<file path="config.mk">
export PLATFORM = ihp-sg13g2
export DESIGN_NAME = sevenseg_scan_driver
export DESIGN_NICKNAME = d
export VERILOG_FILES = /design/src/rtl/sevenseg_scan_driver.sv
export SDC_FILE = /design/constraint.sdc
export NUM_CORES = 1
export LEC_CHECK = 0
export BUFFER_PORTS_ARGS = -buffer_cell sg13g2_buf_2
export CAP_MARGIN = 10
export CORE_MARGIN = 20
export CORE_UTILIZATION = 60
export CTS_BUF_LIST = sg13g2_buf_16
export DETAILED_ROUTE_END_ITERATION = 10
export MAX_ROUTING_LAYER = Metal4
export PLACE_DENSITY = 0.82
export SLEW_MARGIN = 20
export SYNTH_ARGS = -nofsm -noshare
export SYNTH_HDL_FRONTEND = slang
export SYNTH_SLANG_ARGS = --single-unit
</file>
<file path="constraint.sdc">
create_clock -name CLK -period 2.8 [get_ports CLK]
set_input_delay 0.56 -clock CLK [delete_from_list [all_inputs] [get_ports CLK]]
set_output_delay 0.56 -clock CLK [all_outputs]
set_load 0.02 [all_outputs]
</file>
<file path="src/rtl/sevenseg_scan_driver.sv">
// sevenseg_scan_driver
//   Scans a 4-digit multiplexed seven-segment display. A free-running slot
//   counter selects one digit at a time (digit 0 = rightmost). The block
//   decodes that digit's nibble to segments, applies brightness PWM,
//   leading-zero blanking and forced blanking, and registers an/seg/seg_dp
//   together. New data is staged in pending registers and swapped into the
//   display registers only at a frame boundary, so a frame never mixes old
//   and new data.
//
// Parameters
//   REFRESH_BITS   slot counter width; one digit slot is 2^REFRESH_BITS cycles (>= 4)
//   SEG_ACTIVE_LOW 1: seg/seg_dp drive 0 to light a segment
//   AN_ACTIVE_LOW  1: an drives 0 to enable a digit
//
// Ports
//   CLK        system clock
//   nrst       synchronous active-low reset
//   value      16-bit hex value, nibble k -> digit k
//   dp         per-digit decimal point request
//   blank      per-digit forced blank
//   lz_blank   enable leading-zero blanking
//   bright     brightness 0 (1/8 duty) .. 7 (full), used live
//   load       strobe capturing value/dp/blank/lz_blank
//   seg        segments {g,f,e,d,c,b,a}
//   seg_dp     decimal-point segment
//   an         digit enables, an[k] for digit k
//   frame_tick one-cycle pulse at the start of each frame
module sevenseg_scan_driver #(
  parameter int REFRESH_BITS   = 16,
  parameter bit SEG_ACTIVE_LOW = 1'b1,
  parameter bit AN_ACTIVE_LOW  = 1'b1
) (
  input  logic        CLK,
  input  logic        nrst,
  input  logic [15:0] value,
  input  logic [3:0]  dp,
  input  logic [3:0]  blank,
  input  logic        lz_blank,
  input  logic [2:0]  bright,
  input  logic        load,
  output logic [6:0]  seg,
  output logic        seg_dp,
  output logic [3:0]  an,
  output logic        frame_tick
);

  localparam logic [REFRESH_BITS-1:0] CNT_ONE = {{(REFRESH_BITS-1){1'b0}}, 1'b1};

  // Physical levels for an unlit digit
  localparam logic [6:0] SEG_OFF = SEG_ACTIVE_LOW ? 7'h7F : 7'h00;
  localparam logic       DP_OFF  = SEG_ACTIVE_LOW ? 1'b1  : 1'b0;
  localparam logic [3:0] AN_OFF  = AN_ACTIVE_LOW  ? 4'hF  : 4'h0;

  logic [REFRESH_BITS-1:0] cnt;
  logic [1:0]              idx;

  logic [15:0] pend_value;
  logic [3:0]  pend_dp;
  logic [3:0]  pend_blank;
  logic        pend_lz;
  logic        pend_valid;

  logic [15:0] disp_value;
  logic [3:0]  disp_dp;
  logic [3:0]  disp_blank;
  logic        disp_lz;

  logic        slot_end;
  logic        frame_wrap;

  assign slot_end   = &cnt;
  assign frame_wrap = slot_end && (idx == 2'd3);

  // Slot counter, digit index and frame pulse
  always_ff @(posedge CLK) begin
    if (!nrst) begin
      cnt        <= '0;
      idx        <= 2'd0;
      frame_tick <= 1'b0;
    end else begin
      cnt        <= cnt + CNT_ONE;
      frame_tick <= frame_wrap;
      if (slot_end) begin
        idx <= idx + 2'd1;
      end
    end
  end

  // Pending / display staging. A load landing on the wrap cycle goes straight
  // to the display registers so it is not delayed by a whole frame.
  always_ff @(posedge CLK) begin
    if (!nrst) begin
      pend_value <= '0;
      pend_dp    <= '0;
      pend_blank <= '0;
      pend_lz    <= 1'b0;
      pend_valid <= 1'b0;
      disp_value <= '0;
      disp_dp    <= '0;
      disp_blank <= '0;
      disp_lz    <= 1'b0;
    end else begin
      if (load) begin
        pend_value <= value;
        pend_dp    <= dp;
        pend_blank <= blank;
        pend_lz    <= lz_blank;
      end
      if (frame_wrap && load) begin
        disp_value <= value;
        disp_dp    <= dp;
        disp_blank <= blank;
        disp_lz    <= lz_blank;
        pend_valid <= 1'b0;
      end else if (frame_wrap && pend_valid) begin
        disp_value <= pend_value;
        disp_dp    <= pend_dp;
        disp_blank <= pend_blank;
        disp_lz    <= pend_lz;
        pend_valid <= 1'b0;
      end else if (load) begin
        pend_valid <= 1'b1;
      end
    end
  end

  // Active-high gfedcba pattern for a hex nibble
  function automatic logic [6:0] hex_to_seg(input logic [3:0] nib);
    logic [6:0] s;
    case (nib)
      4'h0: s = 7'h3F;
      4'h1: s = 7'h06;
      4'h2: s = 7'h5B;
      4'h3: s = 7'h4F;
      4'h4: s = 7'h66;
      4'h5: s = 7'h6D;
      4'h6: s = 7'h7D;
      4'h7: s = 7'h07;
      4'h8: s = 7'h7F;
      4'h9: s = 7'h6F;
      4'hA: s = 7'h77;
      4'hB: s = 7'h7C;
      4'hC: s = 7'h39;
      4'hD: s = 7'h5E;
      4'hE: s = 7'h79;
      default: s = 7'h71;
    endcase
    return s;
  endfunction

  logic [3:0] cur_nib;
  logic [3:0] lz_mask;
  logic       pwm_on;
  logic       digit_on;
  logic [6:0] seg_lit;
  logic       dp_lit;
  logic [3:0] an_lit;
  logic [6:0] seg_nxt;
  logic       dp_nxt;
  logic [3:0] an_nxt;

  always_comb begin
    cur_nib = 4'h0;
    case (idx)
      2'd0:    cur_nib = disp_value[3:0];
      2'd1:    cur_nib = disp_value[7:4];
      2'd2:    cur_nib = disp_value[11:8];
      default: cur_nib = disp_value[15:12];
    endcase
  end

  // A digit is a leading zero when it and every more significant nibble are
  // zero; digit 0 always shows so an all-zero value still reads "0".
  always_comb begin
    lz_mask    = 4'b0000;
    lz_mask[3] = disp_lz && (disp_value[15:12] == 4'h0);
    lz_mask[2] = lz_mask[3] && (disp_value[11:8] == 4'h0);
    lz_mask[1] = lz_mask[2] && (disp_value[7:4] == 4'h0);
  end

  always_comb begin
    pwm_on   = (cnt[REFRESH_BITS-1 -: 3] <= bright);
    digit_on = pwm_on && !disp_blank[idx];
    seg_lit  = 7'h00;
    dp_lit   = 1'b0;
    an_lit   = 4'b0000;
    if (digit_on) begin
      an_lit = 4'b0001 << idx;
      dp_lit = disp_dp[idx];
      if (!lz_mask[idx]) begin
        seg_lit = hex_to_seg(cur_nib);
      end
    end
    seg_nxt = SEG_ACTIVE_LOW ? ~seg_lit : seg_lit;
    dp_nxt  = SEG_ACTIVE_LOW ? ~dp_lit  : dp_lit;
    an_nxt  = AN_ACTIVE_LOW  ? ~an_lit  : an_lit;
  end

  // Anode and segments update on the same edge to avoid ghosting
  always_ff @(posedge CLK) begin
    if (!nrst) begin
      seg    <= SEG_OFF;
      seg_dp <= DP_OFF;
      an     <= AN_OFF;
    end else begin
      seg    <= seg_nxt;
      seg_dp <= dp_nxt;
      an     <= an_nxt;
    end
  end

endmodule

</file>
# == Word-level counts from Yosys, hierarchy flattened ==
# Memory sizes are Yosys's and may differ from the RTL's.
# Cells that the tools add are included.
# classes
reduce_logical,15
mux,19
n_eq_ne,3
bitwise_logic,4
multipliers,0
magnitude_cmp,2
n_div,0
add_sub_neg,2
shift,1
# ops
op,n
$mux 16,2
$mux 4,5
$add 16x1->16 const B,1
$reduce_and 16->1,1
$mux 7,2
$logic_not 4->1,3
$pmux 4 s3,1
$logic_and 1x1->1,7
$not 7->7,1
$bmux 1 s2,3
$mux 1,6
$eq 2x2->1 const B,2
$not 4->4,1
$shl 1x2->4 const A,1
$le 3x3->1,1
$lt 2x3->1 const B,1
$reduce_or 3->1,1
$add 2x1->2 const B,1
$eq 2x1->1 const B,1
$logic_not 2->1,1
$not 1->1,2
$reduce_bool 2->1,1
$logic_not 1->1,1
# totals
ff_bits,82
mem_bits_rw,0
elab_cells,62
mem_bits_ro,112
output_inout_bits,13
latchBits,0
mem_count,1
in_bits,31
# mem_list
name,depth,word_bits,rd,rd_ports_with_merged_regs,wr,line,text
(no name shown),16,7,1,0,0,130,case (nib)

# == Longest topological paths before layout ==
# Gate-level depths: netlist of the first run.
# depth
word_depth,9
ltp_mapped,8
mapped_depth_nobuf,5

# == Least setup slack after synthesis of the first run ==
# No wires, ideal clock.
# synth_timing
path_type,in2reg
start,input port bright[1]
end,register seg[0]
path_buffers,0
t_required_ns,2.665
slack_ns,1.394
path_stages,5
arrival_ns,1.272
setup_ns,0.135
path_cell_list,nor2b_1 > o21ai_1 > a221oi_1 > nor2b_2 > nand4_1
# synth_via
elab_chain_len,4
# synth_rtl
item,line,text
"start, declared",39,"input logic [2:0] bright,"
$le 3x3->1,182,pwm_on = (cnt[REFRESH_BITS-1 -: 3] <= bright);
$logic_and 1x1->1,183,digit_on = pwm_on && !disp_blank[idx];
$mux 7,187,if (digit_on) begin
$not 7->7,194,seg_nxt = SEG_ACTIVE_LOW ? ~seg_lit : seg_lit;
"end signal, assigned",206,seg <= seg_nxt;
"end, declared",41,"output logic [6:0] seg,"
# No other way between the ends.
# A chain may end at the register's enable or synchronous reset.

# == Final worst setup path of the first run ==
# layout_timing
start,input port load
end,register disp_blank[2]
# layout_via
elab_chain_len,2
word_cells_on_any_way,3
cone_classes,mux (1); reduce/logical (2)
# layout_rtl
item,line,text
"start, declared",40,"input logic load,"
$logic_and 1x1->1 (*),109,if (frame_wrap && load) begin
$mux 4 or $reduce_bool 2->1 (tied branches),--,
"end signal, assigned",112,disp_blank <= blank;
"end signal, assigned",118,disp_blank <= pend_blank;
"end, declared",65,logic [3:0] disp_blank;
# Every way passes the cells marked *; elsewhere a longest branch is shown, timed or not.

==> results of run 1 <==
## area by class of cell
class                           instances  area [sq um]  area share, %
Clock buffer                           17           771           8.67
Clock inverter                         14          76.2          0.856
Tie cell                               82           595           6.69
Inverter                               31           169           1.90
Timing Repair Buffer                   74           615           6.91
Sequential cell                        82          4020           45.1
Multi-Input combinational cell        256          2650           29.8
## how the worst min path moves through the flow
| stage | from | endpoint | slack [ns] | cells after the start |
|---|---|---|---|---|
| after floorplan | disp_dp[0] | disp_dp[0] | 0.27 | 2 |
| after global placement | pend_blank[2] | pend_blank[2] | 0.29 | 2 |
| after detailed placement | idx[1] | an[2] | 0.29 | 1 |
| after CTS | pend_value[6] | pend_value[6] | 0.31 | 2 |
| after global routing | pend_value[6] | pend_value[6] | 0.32 | 2 |
| final | pend_value[6] | pend_value[6] | 0.31 | 2 |
## metrics by stage
step | util (%) | setup slack (ns) | hold WS, ns | power, uW | std cells
2_1_floorplan | - | 1.39 | 0.266 | 1690 | 476
3_3_place_gp | 70.1 | 0.980 | 0.294 | 1720 | 525
3_5_place_dp | 70.1 | 0.889 | 0.295 | 1730 | 525
4_1_cts | 77.5 | 1.12 | 0.310 | 3000 | 556
5_1_grt | 77.5 | 0.963 | 0.322 | 3060 | 556
6_report | 77.5 | 1.08 | 0.307 | 2990 | 556
## layout by cell type (no fill, tap or decap), types with 10 or more instances in the layout
cell and count:
o21ai_1 20, dfrbpq_1 82, xnor2_1 10, mux2_1 11
a21oi_1 16, inv_1 45, nor2_1 34, nand3_1 26
buf_16 17, nand2_1 41, nand2b_1 22, tiehi 82
a22oi_1 25, buf_1 31, buf_2 43
## sequential cells by signal (all words and copies together), names as in the netlist, 2 cells and up
register / cells
an: 4
cnt: 16
pend_blank: 4
disp_blank: 4
disp_dp: 4
pend_value: 16
pend_dp: 4
idx: 2
seg: 7
disp_value: 16
## worst max-delay path, cell delays in order
cell and delay, ns:
buf_2 0.09, buf_1 0.14, buf_1 0.17, buf_1 0.15
buf_1 0.14, buf_1 0.15, buf_1 0.15, a22oi_1 0.09
inv_1 0.05, a22oi_1 0.05, nor2_1 0.07
## report_power, final
| part | switching, uW | internal [uW] | total, uW |
|---|---|---|---|
| sequential | 8.92 | 1610 | 1610 |
| combinational | 61.3 | 42.9 | 104 |
| clock | 377 | 890 | 1270 |
| total | 447 | 2540 | 2990 |
## routing by layer
layer,wire length [microns],up-vias
Metal4,500,0
Metal1,-,1639
Metal2,6600,1319
Metal3,4670,82
Metal5,0,-
## cell families (layout without fill, tap and decap cells)
group,after synthesis,in the layout
simple gates,156,156
flops,82,82
compound gates,66,66
buf+inv,56,136
xor+xnor,18,18
mux,16,16
other cells,1,82
==> run metrics, run 1 <==
Final Critical Period=1.72 ns; Pre-antenna DRT Iters=4; post-synthesis simple-gate area fraction=18.8%; Metal4 usage=0.212%; routed len/inst=21.2 microns; worst skew pair latency=0.22 ns; grt Metal2 use=21.0%; Max clock buf depth=2; Syn Area/Cell=18.0 sq um; violated checks=max-fanout violations; largest family of logic cells by synthesized area=simple AND/OR/NAND/NOR gates; antenna-violating nets left=0; DP Area=8050 sq um; critical path fanouts, max=8; FMAX=581 MHz; die span in x=149 microns; root buf cell=buf_16; DP HPWL=8920 microns; YS warnings=1; Slew Viols, Final=0; Global Route Usage Sum=10.6%; die extent in y=149 microns; CTS sink count=82; DR iter-0 viols=159; routability cong.=0.609; setup violation total in the final timing report=0; sequential area share after synthesis=56.6%; CTS tree=done; area share of xor/xnor cells in the synthesized design=3.68%; Leak=0.222 uW; total grt overflow=0; Buffers on Ports=43; complex-gate fraction of the synthesized area=9.42%; Syn Inst Count=395; critical path endpoint category=flop; vias=3,040; cell area after synthesis=7100 sq um; FP Rows=28; max-cap viol count=0; Synth top area share=56.6%; last element of the critical path=disp_blank[2]; area grow syn2layout=25.3%; design area=8900 sq um; CP startpoint=load; Post-CTS Hold Fix Bufs=0; Metal3 Use GR=10.6%; clk slew on worst S/H paths=0.02 ns; RR Startpoint=cnt[0]; Clock Skew=0.0120 ns; fraction of layout cells with a size suffix above 1=11.2%; VDD IR max=6.40 mV; Netlist cell types=31; power density over the cells=336 nW/um^2; fin nets=575; Num CTS Buffers=17; RSZ-0062 raised after global routing=no; Slew HR=86.2%; outcome=finished with violations; worst slew pin tran=0.345 ns; most frequent cell after synthesis=dfrbpq_1; Startpoint Class=input port; DRT Wirelength=11,800 microns; vias per inst=5.47; Placeable Area=11,500 sq um; most instantiated cells after synthesis=dfrbpq_1, nand2_1, nor2_1; setup TNS=0 ns; post_cts resized=0; most used routing layer=Metal2; synth top area cells=dfrbpq_1, nand2_1, a22oi_1, nor2_1, nand3_1; initial antenna violation count=0; CP required=2.89 ns; first-pass GRT wire length=18,900 microns; FF-to-FF setup slack=1.15 ns; capturing point of the worst reg2reg path=disp_value[2]; Synth area leader=dfrbpq_1; FF-to-FF path depth=8; Ports=44; most used flip-flop cell after synthesis=dfrbpq_1; n_diodes=0; die area=22,100 sq um; Setup Buffers After CTS=0; largest net degree at the start of global routing=17; multiplexer area fraction after synthesis=5.50%; tap cells=0; max-fanout violation count=1; Seq cells post-synth=82; vias in the first global route=2,997; FILL cells=471; DRC Markers=0; Initial Util=61.8%; final hold vios=0; H-Tree Depth=4; CP Class=in2reg; worst hold path type=reg2reg; Final Cycle Share=61.5%; Data arrival, critical path=1.81 ns
Power figures use the tool's default switching activity.
==> run 2: changes to the inputs <==
--- a/config.mk
+++ b/config.mk
@@ -8,11 +8,11 @@
 export BUFFER_PORTS_ARGS = -buffer_cell sg13g2_buf_2
 export CAP_MARGIN = 10
 export CORE_MARGIN = 20
-export CORE_UTILIZATION = 60
+export CORE_UTILIZATION = 58
 export CTS_BUF_LIST = sg13g2_buf_16
 export DETAILED_ROUTE_END_ITERATION = 10
 export MAX_ROUTING_LAYER = Metal4
-export PLACE_DENSITY = 0.82
+export PLACE_DENSITY = 0.8
 export SLEW_MARGIN = 20
 export SYNTH_ARGS = -nofsm -noshare
 export SYNTH_HDL_FRONTEND = slang
==> constraint.sdc (replaced) <==
create_clock -name CLK -period 1.75 [get_ports CLK]
set_input_delay 0.35 -clock CLK [delete_from_list [all_inputs] [get_ports CLK]]
set_output_delay 0.35 -clock CLK [all_outputs]
set_load 0.02 [all_outputs]
==> run 2 against run 1 <==
  * The flow still finishes with violations (max-fanout violations)
  * Sequential power up 60%
  * Wire length decreased by 2.7%
  * Via count rose by 0.69%
  * Clock-buffer cell count unchanged
  * Power increased by 60%
  * Flip-flop and latch count stayed put
  * Utilization down 0.90 points
  * First-iteration DRC count grew 10%
  * Global-route usage is 0.56 points lower
  * Die area rose by 2.5%
==> run metrics, run 2 (synthesis results as in run 1) <==
violated checks=max-fanout violations; Slew HR=90.7%; root buf cell=buf_16; antenna-violating nets left=0; Data arrival, critical path=1.55 ns; final design utilization=76.6%; CP Class=reg2reg; final hold vios=0; FMAX=681 MHz; Max clock buf depth=2; Ports=44; power density over the cells=534 nW/um^2; fin nets=581; biggest regs=cnt: 16 flops, disp_value: 16 flops, pend_value: 16 flops; dpl ws=0.348 ns; CP required=1.84 ns; DP HPWL=8630 microns; Metal4 wire len=163 microns; n_diodes=0; Pre-antenna DRT Iters=4; Final Cycle Share=83.9%; die extent in y=151 microns; Initial Util=60.8%; tap cells=0; Placeable Area=11,700 sq um; Setup Buffers After CTS=0; routability cong.=0.620; Global Route Usage Sum=10.1%; DR WL Metal3=4890 microns; Setup WS post-layout=0.282 ns; critical path endpoint category=flop; die span in x=151 microns; Slew Viols, Final=0; Num CTS Buffers=17; max-fanout violation count=1; RSZ-0062 raised after global routing=no; FF-to-FF setup slack=0.28 ns; vias in the first global route=3,106; area grow syn2layout=26.1%; Clock Skew=0.00498 ns; post_cts resized=0; Post-CTS Hold Fix Bufs=0; Leak=0.230 uW; DR iter-0 viols=175; Buffers on Ports=43; RR Startpoint=cnt[9]; H-Tree Depth=4; Hold Path Stages=2; worst hold start=disp_value[2]; critical path fanouts, max=8; fraction of layout cells with a size suffix above 1=11.9%; initial antenna violation count=0; commonest non-fill, non-tap cells in the layout=dfrbpq_1, tiehi, buf_2; CTS tree=done; capturing point of the worst reg2reg path=disp_value[3]; FP Rows=28; wire length on Metal2=6400 microns; routed len/inst=20.4 microns; max-cap viol count=0; vias per inst=5.45; outcome=finished with violations; clk slew on worst S/H paths=0.02 ns; DRC Markers=0; first-pass GRT wire length=18,500 microns; Pwr Total=4780 uW; vias=3,061; FF-to-FF path depth=8; Endpoint, Worst Hold=disp_value[2]; CTS sink count=82; DRT Wirelength=11,400 microns; Final Critical Period=1.47 ns; worst slew pin tran=0.232 ns; Startpoint Class=flop; largest net degree at the start of global routing=17; worst hold path type=reg2reg; setup violation total in the final timing report=0; VDD IR max=10.9 mV; setup TNS=0 ns; die area=22,700 sq um; total grt overflow=0; worst skew pair latency=0.21 ns
-- run 2: cell types whose count changed in the layout (fill, tap and decap cells not counted), sizes merged --
cell,change
buf,+6
-- run 2: per-layer routing --
metal	vias up	GRT usage, %	part of all wire, %
Metal1	1658	-	-
Metal2	1361	19.1	56
Metal3	42	10.9	43
Metal4	0	0	1.4
Metal5	-	-	0
-- run 2: layout make-up --
| type | count | area, sq um |
|---|---|---|
| Sequential cell | 82 | 4020 |
| Fill cell | 491 | 2730 |
| Multi-Input combinational cell | 256 | 2650 |
| Clock buffer | 17 | 771 |
| Timing Repair Buffer | 80 | 668 |
| Tie cell | 82 | 595 |
| Inverter | 31 | 169 |
| Clock inverter | 14 | 76.2 |
-- run 2: where the power goes --
part           switching [uW]  internal [uW]  total, uW
Combinational            97.1           70.3        168
Sequential               13.8           2570       2580
Clock                     609           1420       2030
-- run 2: per-stage QoR --
stage	hold slack, ns	cell area [sq um]	std cells
final	0.292	8950	562
after global routing	0.316	8950	562
after CTS	0.295	8950	562
after floorplan	0.266	7690	476
after global placement	0.287	8100	531
after detailed placement	0.288	8100	531
-- run 2: how the worst max path moves through the flow --
stage | cells past startpoint | from | slack [ns] | endpoint
2_1_floorplan | 6 | cnt[0] | 0.50 | disp_value[4]
3_3_place_gp | 8 | idx[0] | 0.41 | disp_value[15]
3_5_place_dp | 8 | cnt[9] | 0.35 | disp_value[15]
4_1_cts | 8 | idx[0] | 0.30 | disp_value[3]
5_1_grt | 8 | cnt[9] | 0.20 | disp_value[3]
6_report | 8 | cnt[9] | 0.28 | disp_value[3]
-- run 2: worst max-delay path, stage by stage (launching register included) --
cell      delay (ns)
dfrbpq_1        0.23
and4_1          0.20
and4_1          0.22
nand4_1         0.12
buf_2           0.14
buf_2           0.12
buf_1           0.15
nand3_1         0.09
o21ai_1         0.06
